### src/rtl/atmega_pll_lock_det.sv
// atmega_pll_lock_det: counts synchronized PLL clock edges per reference window and tracks lock/loss.
// Define ATMEGA_PLL_LOCK_IRQ_EN to implement LOSSIE and the registered loss-of-lock irq_o.
module atmega_pll_lock_det #(
  parameter int                           BUS_ADDR_DATA_LEN = 16,
  parameter logic [BUS_ADDR_DATA_LEN-1:0] PLLLCK_ADDR       = 'h4A,
  parameter logic [BUS_ADDR_DATA_LEN-1:0] PLLREF_ADDR       = 'h4B,
  parameter logic [BUS_ADDR_DATA_LEN-1:0] PLLCNT_ADDR       = 'h4C,
  parameter int                           WINDOW_LEN        = 256,
  parameter int                           LOCK_WINDOWS      = 4
) (
  input  logic                         clk_i,
  input  logic                         rst_i,
  input  logic [BUS_ADDR_DATA_LEN-1:0] addr_i,
  input  logic                         wr_i,
  input  logic                         rd_i,
  input  logic [7:0]                   bus_i,
  output logic [7:0]                   bus_o,
  input  logic                         pll_ck_i,
  input  logic                         pll_en_i,
  output logic                         lock_o,
  output logic                         irq_o
);

  // state      | meaning
  // ST_IDLE    | detector off (EN=0 or PLL disabled), counters held at 0
  // ST_ACQUIRE | windows running, counting consecutive good windows
  // ST_LOCKED  | LOCK_WINDOWS good windows seen; a bad window sets LOSS
  localparam int               WIN_W       = $clog2(WINDOW_LEN);
  localparam logic [WIN_W-1:0] WIN_LAST    = WIN_W'(WINDOW_LEN - 1);
  localparam logic [3:0]       GOOD_TARGET = 4'(LOCK_WINDOWS);

  typedef enum logic [1:0] {
    ST_IDLE    = 2'd0,
    ST_ACQUIRE = 2'd1,
    ST_LOCKED  = 2'd2
  } state_t;

  state_t           r_state, w_state_nxt;
  logic [2:0]       r_ck_sync;
  logic [WIN_W-1:0] r_win_cnt, w_win_cnt_nxt;
  logic [7:0]       r_edge_cnt, w_edge_cnt_nxt;
  logic [3:0]       r_good_cnt, w_good_cnt_nxt;
  logic [7:0]       r_ref, r_cnt, w_cnt_nxt;
  logic [2:0]       r_tol;
  logic             r_en, r_loss, r_lock;
  logic             w_loss_set, w_loss_nxt, w_lossie;
  logic             w_edge, w_active, w_wr_lck, w_wr_ref, w_reconf, w_term, w_good;
  logic [7:0]       w_final;
  logic [8:0]       w_diff, w_abs;
  logic             w_unused_ok;

  assign w_edge   = r_ck_sync[1] & ~r_ck_sync[2];
  assign w_active = r_en & pll_en_i;
  assign w_wr_lck = wr_i && (addr_i == PLLLCK_ADDR);
  assign w_wr_ref = wr_i && (addr_i == PLLREF_ADDR);
  // A PLLLCK write only counts as a TOL change when the field value actually changes,
  // so W1C of LOSS or EN/LOSSIE updates do not restart acquisition.
  assign w_reconf = w_wr_ref | (w_wr_lck & (bus_i[6:4] != r_tol));
  assign w_term   = (r_win_cnt == WIN_LAST);

  assign w_final  = (r_edge_cnt == 8'hFF) ? 8'hFF : r_edge_cnt + {7'd0, w_edge};
  assign w_diff   = {1'b0, w_final} - {1'b0, r_ref};
  assign w_abs    = w_diff[8] ? (~w_diff + 9'd1) : w_diff;
  assign w_good   = (w_abs <= {6'd0, r_tol});

  always_comb begin
    w_state_nxt    = r_state;
    w_win_cnt_nxt  = r_win_cnt + 1'b1;
    w_edge_cnt_nxt = w_final;
    w_good_cnt_nxt = r_good_cnt;
    w_cnt_nxt      = r_cnt;
    w_loss_set     = 1'b0;
    if (r_state == ST_IDLE) begin
      w_win_cnt_nxt  = '0;
      w_edge_cnt_nxt = '0;
      w_good_cnt_nxt = '0;
      if (w_active) w_state_nxt = ST_ACQUIRE;
    end else if (!w_active) begin
      w_state_nxt    = ST_IDLE;
      w_win_cnt_nxt  = '0;
      w_edge_cnt_nxt = '0;
      w_good_cnt_nxt = '0;
      w_loss_set     = (r_state == ST_LOCKED);
    end else if (w_reconf) begin
      w_state_nxt    = ST_ACQUIRE;
      w_win_cnt_nxt  = '0;
      w_edge_cnt_nxt = '0;
      w_good_cnt_nxt = '0;
    end else if (w_term) begin
      w_win_cnt_nxt  = '0;
      w_edge_cnt_nxt = '0;
      w_cnt_nxt      = w_final;
      if (w_good) begin
        if (r_state == ST_ACQUIRE) begin
          w_good_cnt_nxt = r_good_cnt + 4'd1;
          if (r_good_cnt + 4'd1 == GOOD_TARGET) w_state_nxt = ST_LOCKED;
        end
      end else begin
        w_good_cnt_nxt = '0;
        if (r_state == ST_LOCKED) begin
          w_state_nxt = ST_ACQUIRE;
          w_loss_set  = 1'b1;
        end
      end
    end
  end

  // Setting LOSS wins over a simultaneous write-1-to-clear.
  assign w_loss_nxt = w_loss_set | (r_loss & ~(w_wr_lck & bus_i[2]));

  always_ff @(posedge clk_i or posedge rst_i) begin
    if (rst_i) begin
      r_state    <= ST_IDLE;
      r_ck_sync  <= '0;
      r_win_cnt  <= '0;
      r_edge_cnt <= '0;
      r_good_cnt <= '0;
      r_cnt      <= '0;
      r_ref      <= '0;
      r_tol      <= '0;
      r_en       <= 1'b0;
      r_loss     <= 1'b0;
      r_lock     <= 1'b0;
    end else begin
      r_state    <= w_state_nxt;
      r_ck_sync  <= {r_ck_sync[1:0], pll_ck_i};
      r_win_cnt  <= w_win_cnt_nxt;
      r_edge_cnt <= w_edge_cnt_nxt;
      r_good_cnt <= w_good_cnt_nxt;
      r_cnt      <= w_cnt_nxt;
      r_loss     <= w_loss_nxt;
      r_lock     <= (w_state_nxt == ST_LOCKED);
      if (w_wr_ref) r_ref <= bus_i;
      if (w_wr_lck) begin
        r_en  <= bus_i[0];
        r_tol <= bus_i[6:4];
      end
    end
  end

`ifdef ATMEGA_PLL_LOCK_IRQ_EN
  logic r_lossie, r_irq;
  always_ff @(posedge clk_i or posedge rst_i) begin
    if (rst_i) begin
      r_lossie <= 1'b0;
      r_irq    <= 1'b0;
    end else begin
      if (w_wr_lck) r_lossie <= bus_i[3];
      r_irq <= w_loss_nxt & (w_wr_lck ? bus_i[3] : r_lossie);
    end
  end
  assign w_lossie = r_lossie;
  assign irq_o    = r_irq;
`else
  assign w_lossie = 1'b0;
  assign irq_o    = 1'b0;
`endif

  assign lock_o      = r_lock;
  assign w_unused_ok = &{1'b0, bus_i[7], bus_i[3]};

  always_comb begin
    bus_o = 8'h00;
    if (rd_i && !rst_i) begin
      if (addr_i == PLLLCK_ADDR)      bus_o = {1'b0, r_tol, w_lossie, r_loss, r_lock, r_en};
      else if (addr_i == PLLREF_ADDR) bus_o = r_ref;
      else if (addr_i == PLLCNT_ADDR) bus_o = r_cnt;
    end
  end

endmodule

### config.mk
export PLATFORM = ihp-sg13g2
export DESIGN_NAME = atmega_pll_lock_det
export DESIGN_NICKNAME = d
export VERILOG_FILES = /design/src/rtl/atmega_pll_lock_det.sv
export SDC_FILE = /design/constraint.sdc
export NUM_CORES = 1
export LEC_CHECK = 0
export ABC_AREA = 1
export ABC_CLOCK_PERIOD_IN_PS = 4300
export BUFFER_PORTS_ARGS = -buffer_cell sg13g2_buf_4
export CAP_MARGIN = 20
export CORE_ASPECT_RATIO = 0.5
export CORE_UTILIZATION = 44
export CTS_CLUSTER_SIZE = 8
export DETAILED_ROUTE_END_ITERATION = 12
export PLACE_DENSITY_LB_ADDON = 0.2
export SLEW_MARGIN = 20
export SYNTH_ARGS = -nofsm -noshare
export SYNTH_HDL_FRONTEND = slang
export SYNTH_SLANG_ARGS = --single-unit
### constraint.sdc
create_clock -name clk_i -period 4.3 [get_ports clk_i]
set_input_delay 0.43 -clock clk_i [delete_from_list [all_inputs] [get_ports clk_i]]
set_output_delay 0.43 -clock clk_i [all_outputs]
set_load 0.02 [all_outputs]
==> results of run 1 <==
==> through the flow <==
step           hold WS, ns  cell area [um^2]  setup WS, ns  power (uW)  util [%]
6_report             0.203              5810          1.97         879      54.0
3_3_place_gp         0.184              5590          2.07         622      52.0
2_1_floorplan        0.184              4980          2.08         604         -
4_1_cts              0.206              5810          1.98         887      54.0
3_5_place_dp         0.196              5590          1.99         623      52.0
5_1_grt              0.216              5810          1.68         904      54.0
==> how the worst min path moves through the flow <==
stage	end	slack (ns)	cells after the start
finish	r_ck_sync[1]	0.20	0
global route	r_ck_sync[1]	0.22	0
CTS	r_ck_sync[1]	0.21	0
detailed placement	r_ck_sync[1]	0.20	0
global placement	r_ck_sync[1]	0.18	0
floorplan	r_ck_sync[1]	0.18	0
==> registers in the layout (all words and copies together) (netlist names) <==
name	cells
lock_o	1
r_edge_cnt	8
r_ck_sync	3
r_good_cnt	4
r_state	2
r_cnt	8
r_tol	3
r_win_cnt	8
r_ref	8
r_en	1
r_loss	1
==> placed cells by master, fill, tap and decap left out, drive strengths merged <==
cell,netlist,layout
a21oi,18,18
a221oi,4,4
a22oi,4,4
and2,3,3
buf,5,61
dfrbpq,47,47
inv,49,50
mux2,1,1
nand2,86,86
nand2b,8,8
nand3,20,20
nand3b,1,1
nand4,2,2
nor2,45,45
nor2b,8,8
nor3,6,6
nor4,3,3
o21ai,25,25
or2,2,2
tielo,1,1
xnor2,15,15
xor2,7,7
==> worst register-to-register path, delay by kind of cell (launching register included) <==
kind,cells,stage delay [ns]
buffers and inverters,1,0.16
AND/OR/NAND/NOR,18,1.25
flip-flops,1,0.21
XOR/XNOR,1,0.13
AO/OA/AOI/OAI,5,0.48
==> logic make-up after synthesis <==
family | Yosys count | share of synthesized area (%)
and+or+nand+nor | 184 | 30.4
AOI/OAI and AO/OA | 51 | 10.1
xor gates and xnor gates | 22 | 6.41
muxes | 1 | 0.364
DFF | 47 | 46.2
other | 1 | 0.146
buffers and inverters | 54 | 6.34
==> report_power, final <==
part | switching, uW | internal [uW]
clock network | 107 | 154
registers | 0.544 | 588
logic | 13.6 | 15.8
==> area by class of cell <==
class                      instances  area, um^2  area share, %
clock inverter                     1        5.44         0.0937
multi-input combinational        258        2360           40.6
inverter                          49         272           4.68
timing repair buffer              52         653           11.2
clock buffer                       9         212           3.65
sequential                        47        2300           39.6
tie                                1        7.26          0.125
==> per-layer routing <==
layer / global-route usage [%] / share of wire [%]
Metal5: 0 / 0
Metal4: 0 / 1.2
Metal2: 15.0 / 54
Metal3: 10.1 / 45
==> results.sh, run 1 <==
export IMPL_outcome="completed"
export IMPL_worst_slew_pin_transition_ns=0.251
export IMPL_drive_gt1_share_pct=16.8
export IMPL_setup_tns_ns=0
export IMPL_hpwlAfterDp_um=7290
export IMPL_drv_fanout=0
export IMPL_p_leak_uw=0.336
export IMPL_final_nets=448
export IMPL_setup_worst_path_class="reg2reg"
export IMPL_initial_core_util_pct=46.3
export IMPL_metal2_length_um=4720
export IMPL_max_slew_margin_pct=90.0
export IMPL_drt_pass1_iter_count=4
export IMPL_cp_start_kind="flip-flop"
export IMPL_gr_total_overflow=0
export IMPL_vias=2348
export IMPL_first_iter_violations=118
export IMPL_grt_pass1_wl_um=14600
export IMPL_ys_flop_type="dfrbpq_1"
export IMPL_antenna_found_initial=0
export IMPL_synth_top_area_share_pct=46.2
export IMPL_crit_buf_inv=1
export IMPL_crit_path_end_kind="flip-flop"
export IMPL_hold_violations=0
export IMPL_fillCellCount=622
export IMPL_syn_nets=390
export IMPL_holdBufCountCts=0
export IMPL_syn_area_per_cell_um2=13.8
export IMPL_clock_sinks=47
export IMPL_arrival_ns=2.39
export IMPL_cts_buffer_depth=2
export IMPL_finalWirelength_um=8800
export IMPL_cts_tree="built"
export IMPL_cts_htree_levels=3
export IMPL_ir_drop_mv=3.60
export IMPL_r2r_cells=25
export IMPL_crit_end="lock_o"
export IMPL_cp_depth=25
export IMPL_post_route_min_period_ns=2.33
export IMPL_power_density_nw_per_um2=151
export IMPL_dpl_cell_count=407
export IMPL_setup_worst_path_start="r_edge_cnt[0]"
export IMPL_finClkSkew_ns=0.00462
export IMPL_clk_latency_ns=0.18
export IMPL_rsz0062_at_grt="false"
export IMPL_wl_metal3_um=3970
export IMPL_syn_area_um2=4980
export IMPL_yosysMostFrequentCell="nand2_1"
export IMPL_maxCapViolCount=0
export IMPL_postCtsResizedCells=0
export IMPL_setup_violations=0
export IMPL_yosysWarnings=1
export IMPL_hp_class="reg2reg"
export IMPL_drc_errors=0
export IMPL_grt_usage_pct=6.16
export IMPL_cp_max_fo=7
export IMPL_die_y_um=110
export IMPL_synth_distinct_cells=28
export IMPL_min_period_over_period_pct=54.2
export IMPL_cts_root_buffer="buf_8"
export IMPL_fmax_ghz=0.429
export IMPL_path_clk_slew_ns=0.03
export IMPL_cp_top_family="simple AND/OR/NAND/NOR gates"
export IMPL_r2r_slack_ns=1.97
export IMPL_grt_max_degree=9
export IMPL_max_stage_delay_ns=0.21
export IMPL_synth_seq_cells=47
export IMPL_yosysTopAreaCell="dfrbpq_1"
export IMPL_maxSlewViolCount=0
export IMPL_cts_setup_buffers=0
export IMPL_antenna_left=0
export IMPL_area_delta_synth_final_pct=16.6
export IMPL_path_common_cell="nand2_2"
export IMPL_io_buffer_count=38
export IMPL_die_w_um=185
export IMPL_synth_seq_area_share_pct=46.2
export IMPL_gp_congestion=0.445
export IMPL_grt_pass1_vias=2459
export IMPL_ios=40
export IMPL_synthTopCellsByArea="dfrbpq_1, nand2_1, nor2_1"
export IMPL_finalNonFillerCells=417
export IMPL_n_tap_cell=0
export IMPL_numCtsBuffers=9
export IMPL_synth_common_cells="nand2_1, inv_1, dfrbpq_1"
export IMPL_antennaDiodeCount=0
export IMPL_dieArea_um2=20400
export IMPL_r2r_end="lock_o"
export IMPL_route_metal4_wl_um=108
export IMPL_worstPathRequired_ns=4.35
export IMPL_rr_startpoint="r_edge_cnt[0]"
export IMPL_num_rows=19
export IMPL_core_area_um2=10800
export IMPL_hold_start="r_ck_sync[0]"
export IMPL_viasPerCell=5.63
export IMPL_slowest_stage="dfrbpq_1"
export IMPL_wl_per_cell_um=21.1
export IMPL_syn_inst=360
Note: power is estimated with default switching activity, not from simulation.
==> inputs of run 2 (changes only) <==
Settings changed: ABC_CLOCK_PERIOD_IN_PS 4300 to 2100.
Clock period 4.3 ns to 2.1 ns, I/O delays scaled along.
==> run 2 against run 1 <==
The run now ends with setup timing unresolved; clock-buffer cell count is the same; cell count grew 13%; via count up 10%; setup slack lost 2.1 ns; critical endpoint is now r_good_cnt[3].
==> results.sh, run 2 (same netlist as run 1, synthesis figures left out) <==
export IMPL_slowest_stage="dfrbpq_1"
export IMPL_first_iter_violations=135
export IMPL_cp_start_kind="flip-flop"
export IMPL_worstPathRequired_ns=2.13
export IMPL_mostFrequentLayoutCells="buf_1, nand2_1, inv_1, dfrbpq_1, nor2_1"
export IMPL_power_frac_seq_pct=66.4
export IMPL_finClkSkew_ns=0.00407
export IMPL_final_common_cell="buf_1"
export IMPL_antenna_found_initial=0
export IMPL_power_density_nw_per_um2=287
export IMPL_clock_sinks=47
export IMPL_multiInputGateArea_um2=2440
export IMPL_wl_per_cell_um=20.8
export IMPL_final_setup_worst_slack_ns=-0.169
export IMPL_die_y_um=110
export IMPL_dieArea_um2=20400
export IMPL_netSwitchingFraction_pct=14.3
export IMPL_violations="setup timing"
export IMPL_hold_violations=0
export IMPL_power_total_uw=1810
export IMPL_n_tap_cell=0
export IMPL_num_rows=19
export IMPL_arrival_ns=2.30
export IMPL_rsz0062_at_grt="true"
export IMPL_setup_worst_path_class="reg2reg"
export IMPL_cts_htree_levels=3
export IMPL_grt_pass1_wl_um=16000
export IMPL_ir_drop_mv=3.68
export IMPL_p_leak_uw=0.314
export IMPL_numCtsBuffers=9
export IMPL_max_stage_delay_ns=0.19
export IMPL_hp_class="in2reg"
export IMPL_area_delta_synth_final_pct=26.7
export IMPL_viasPerCell=5.49
export IMPL_cp_max_fo=8
export IMPL_drv_fanout=0
export IMPL_clk_latency_ns=0.17
export IMPL_worst_slew_pin_transition_ns=0.249
export IMPL_antennaDiodeCount=0
export IMPL_p_sw_uw=260
export IMPL_hpwlAfterDp_um=7760
export IMPL_cts_tree="built"
export IMPL_ios=40
export IMPL_setup_violations=8
export IMPL_p_int_uw=1550
export IMPL_final_nets=503
export IMPL_cts_buffer_depth=2
export IMPL_power_frac_comb_pct=3.4
export IMPL_crit_path_end_kind="flip-flop"
export IMPL_die_w_um=185
export IMPL_maxCapViolCount=0
export IMPL_io_buffer_count=38
export IMPL_gp_congestion=0.452
export IMPL_holdBufCountCts=0
export IMPL_grt_usage_pct=6.73
export IMPL_outcome="finished with violations"
export IMPL_ff_latch_area_um2=2310
export IMPL_drive_gt1_share_pct=20.6
export IMPL_post_route_min_period_ns=2.27
export IMPL_min_period_over_period_pct=108
export IMPL_fillCellCount=589
export IMPL_holdWs_ns=0.126
export IMPL_max_slew_margin_pct=90.1
export IMPL_p_clk_share_pct=30.2
export IMPL_grt_max_degree=9
export IMPL_cts_root_buffer="buf_8"
export IMPL_initial_core_util_pct=46.3
export IMPL_antenna_left=0
export IMPL_gr_total_overflow=0
export IMPL_finalWirelength_um=9820
export IMPL_grt_pass1_vias=2635
export IMPL_drt_pass1_iter_count=4
export IMPL_fmax_ghz=0.441
export IMPL_path_common_cell="nand2_2"
export IMPL_vias=2591
export IMPL_maxSlewViolCount=0
export IMPL_drc_errors=0
export IMPL_path_clk_slew_ns=0.03
export IMPL_core_area_um2=10800
run 2: cell types whose count changed in the layout (fill, tap and decap cells not counted), moves of 3 or more:
cell / before / now
buf_1: 14 / 67
dfrbpq_1: 47 / 44
dfrbpq_2: 0 / 3
nand2_1: 72 / 54
nand2_2: 14 / 32
run 2: power by group through the flow:
stage / Sequential [uW] / Clock (uW) / Combinational, uW
global placement: 1220 / 0 / 58.7
global route: 1200 / 592 / 67.5
finish: 1200 / 547 / 61.9
detailed placement: 1220 / 0 / 61.3
CTS: 1200 / 558 / 62.2
floorplan: 1220 / 0 / 21.2
run 2: path summary, 6_finish.rpt:
check	slack [ns]	endpoint	start	depth (start not counted)
worst min-delay path	0.13	r_ck_sync[0]	pll_ck_i	1
worst min register to register	0.20	r_ck_sync[1]	r_ck_sync[0]	0
min in group asynchronous	0.38	r_cnt[0]	rst_i	2
max in group asynchronous	1.17	r_ref[4]	rst_i	4
worst max-delay path	-0.17	r_good_cnt[3]	r_edge_cnt[7]	26
worst max register to register	-0.17	r_good_cnt[3]	r_edge_cnt[7]	26
run 2: critical path: cells and delay by family, from the launching register on:
kind	cells	cell delay, ns
buf+inv	2	0.21
simple gates	21	1.50
flops	1	0.19
compound gates	3	0.23
run 2: metal layers:
layer	vias up	GRT usage, %	wire length (um)
Metal1	1413	-	-
Metal2	1140	17.0	5410
Metal3	38	10.6	4220
Metal4	0	0	191
Metal5	-	0	0
run 2: per-stage QoR:
stage / std cells / utilization, % / TNS (ns) / setup slack [ns] / instance area, um^2
global placement: 435 / 53.9 / -0.0488 / -0.0299 / 5800
detailed placement: 435 / 53.9 / -0.915 / -0.151 / 5800
finish: 472 / 58.7 / -1.08 / -0.169 / 6310
CTS: 463 / 57.7 / -0.669 / -0.124 / 6200
floorplan: 360 / - / 0 / 0.162 / 4980
global route: 472 / 58.7 / -2.70 / -0.368 / 6310
run 2: repair_timing:
action,in CTS,in global routing
resized for setup,17,11
setup buffers,18,10
setup endpoints to repair,8,12
pin swaps,16,22
run 2: final cells by class:
cell class | instances | area share [%]
clock buffers | 9 | 3.36
repair buffers | 107 | 17.0
multi-input cells | 258 | 38.6
tie cells | 1 | 0.115
clock inverters | 1 | 0.0862
flip-flops and latches | 47 | 36.6
inverters | 49 | 4.34
==> inputs of run 3 (changes only) <==
Settings changed: GPL_TIMING_DRIVEN set to 0.
==> run 3 against run 2 <==
The flow still finishes with violations (setup timing); sequential power about the same; global-route usage up 0.25 points; highest routed layer unchanged; final area down 1.4%; non-clock buffer count down 14.
==> results.sh, run 3 (same netlist as run 1, synthesis figures left out) <==
export IMPL_outcome="finished with violations"
export IMPL_violations="setup timing"
export IMPL_max_stage_delay_ns=0.19
export IMPL_setup_violations=8
export IMPL_finalWirelength_um=10100
export IMPL_arrival_ns=2.32
export IMPL_fmax_ghz=0.440
export IMPL_maxCapViolCount=0
export IMPL_fillCellCount=586
export IMPL_num_rows=19
export IMPL_holdBufCountCts=0
export IMPL_cts_buffer_depth=2
export IMPL_route_metal4_wl_um=260
export IMPL_n_tap_cell=0
export IMPL_antennaDiodeCount=0
export IMPL_max_slew_margin_pct=89.7
export IMPL_multiInputGateArea_um2=2430
export IMPL_path_clk_slew_ns=0.03
export IMPL_crit_buf_inv=3
export IMPL_io_buffer_count=38
export IMPL_ir_drop_mv=2.87
export IMPL_initial_core_util_pct=46.3
export IMPL_gp_congestion=0.447
export IMPL_worstPathRequired_ns=2.15
export IMPL_metal2_length_um=5460
export IMPL_drt_pass1_iter_count=4
export IMPL_wl_per_cell_um=22.1
export IMPL_die_y_um=110
export IMPL_slowest_stage="dfrbpq_2"
export IMPL_path_common_cell="nand2_2"
export IMPL_vias=2593
export IMPL_die_w_um=185
export IMPL_dieArea_um2=20400
export IMPL_cts_tree="built"
export IMPL_gr_total_overflow=0
export IMPL_cp_max_fo=8
export IMPL_antenna_found_initial=0
export IMPL_antenna_left=0
export IMPL_drv_fanout=0
export IMPL_post_route_cell_area_um2=6230
export IMPL_drc_errors=0
export IMPL_cp_start_kind="flip-flop"
export IMPL_grt_pass1_wl_um=16300
export IMPL_hpwlAfterDp_um=7680
export IMPL_power_density_nw_per_um2=290
export IMPL_core_area_um2=10800
export IMPL_min_period_over_period_pct=108
export IMPL_grt_pass1_vias=2645
export IMPL_rsz0062_at_grt="true"
export IMPL_ff_latch_area_um2=2320
export IMPL_cp_top_family="simple AND/OR/NAND/NOR gates"
export IMPL_clock_sinks=47
export IMPL_cts_root_buffer="buf_8"
export IMPL_setup_worst_path_class="reg2reg"
export IMPL_area_delta_synth_final_pct=24.9
export IMPL_wl_metal3_um=4390
export IMPL_hp_class="in2reg"
export IMPL_p_leak_uw=0.318
export IMPL_worst_slew_pin_transition_ns=0.259
export IMPL_viasPerCell=5.66
export IMPL_numCtsBuffers=9
export IMPL_final_nets=489
export IMPL_final_setup_worst_slack_ns=-0.172
export IMPL_first_iter_violations=201
export IMPL_mostFrequentLayoutCells="nand2_1, buf_1, inv_1"
export IMPL_crit_path_end_kind="flip-flop"
export IMPL_postLayoutCoreUtil_pct=57.9
export IMPL_final_common_cell="nand2_1"
export IMPL_grt_usage_pct=6.98
export IMPL_placed_area_um2=5620
export IMPL_finClkSkew_ns=0.00450
export IMPL_drive_gt1_share_pct=22.1
export IMPL_clk_latency_ns=0.18
export IMPL_maxSlewViolCount=0
export IMPL_grt_max_degree=9
export IMPL_cts_htree_levels=3
export IMPL_ios=40
export IMPL_hold_violations=0
export IMPL_post_route_min_period_ns=2.27
## run 3: cell types whose count changed in the layout (fill, tap and decap cells not counted), sizes merged
cell and change:
buf -14
## run 3: final timing paths
kind / startpoint / endpoint / slack, ns / depth (start not counted)
max: r_edge_cnt[5] / r_good_cnt[3] / -0.17 / 27
min: pll_ck_i / r_ck_sync[0] / 0.12 / 1
max reg2reg: r_edge_cnt[5] / r_good_cnt[3] / -0.17 / 27
min reg2reg: r_ck_sync[0] / r_ck_sync[1] / 0.19 / 0
max in group asynchronous: rst_i / r_ck_sync[2] / 1.31 / 4
min in group asynchronous: rst_i / r_edge_cnt[5] / 0.44 / 3
## run 3: area by class of cell
cell class / instances / share of cell area, %
Tie cell: 1 / 0.117
Sequential cell: 47 / 37.2
Clock inverter: 1 / 0.0874
Buffer: 5 / 0.700
Inverter: 49 / 4.40
Clock buffer: 9 / 3.41
Timing Repair Buffer: 88 / 15.0
Multi-Input combinational cell: 258 / 39.1
## run 3: worst register-to-register path, stage by stage, from the launching register on
cell and delay (ns):
dfrbpq_2 0.19, nand2_2 0.05, nor2_2 0.09, nand2_2 0.07, buf_4 0.09, buf_8 0.08
a21oi_2 0.10, a21oi_2 0.06, o21ai_1 0.15, nand2_1 0.09, nand2_2 0.05, nand2_2 0.05
nand2_2 0.04, nand2_2 0.04, nand2_2 0.05, nand2_2 0.05, nand3_1 0.07, nand2_2 0.10
buf_1 0.09, nand3_1 0.04, nand3_1 0.07, nand2_1 0.05, nand2_2 0.07, nand2_2 0.07
nor2b_2 0.04, nor2_2 0.14, nand3_1 0.12, o21ai_1 0.05
## run 3: per-stage QoR
stage	std cells	TNS [ns]	worst slack (ns)	hold WS, ns	power [uW]
2_1_floorplan	360	0	0.162	0.184	1240
3_3_place_gp	398	-2.44	-0.237	0.184	1270
3_5_place_dp	410	-3.48	-0.324	0.187	1280
4_1_cts	448	-0.926	-0.148	0.112	1820
5_1_grt	458	-3.08	-0.409	0.0984	1860
6_report	458	-1.18	-0.172	0.123	1800
## run 3: per-layer routing
layer	global-route usage (%)	part of all wire, %	vias up
Metal1	-	-	1385
Metal2	17.6	54	1166
Metal3	10.8	43	42
Metal4	0.330	2.6	0
Metal5	0	0	-
## run 3: what timing repair did
| item | in CTS | in global routing |
|---|---|---|
| resized for setup | 23 | 9 |
| setup buffers | 28 | 10 |
| setup endpoints to repair | 8 | 22 |
| pin swaps | 16 | 12 |
## run 3: power by group
group / total [uW] / internal (uW) / switching, uW
Combinational: 62.8 / 33.4 / 29.3
Sequential: 1210 / 1200 / 1.02
Clock: 535 / 316 / 219
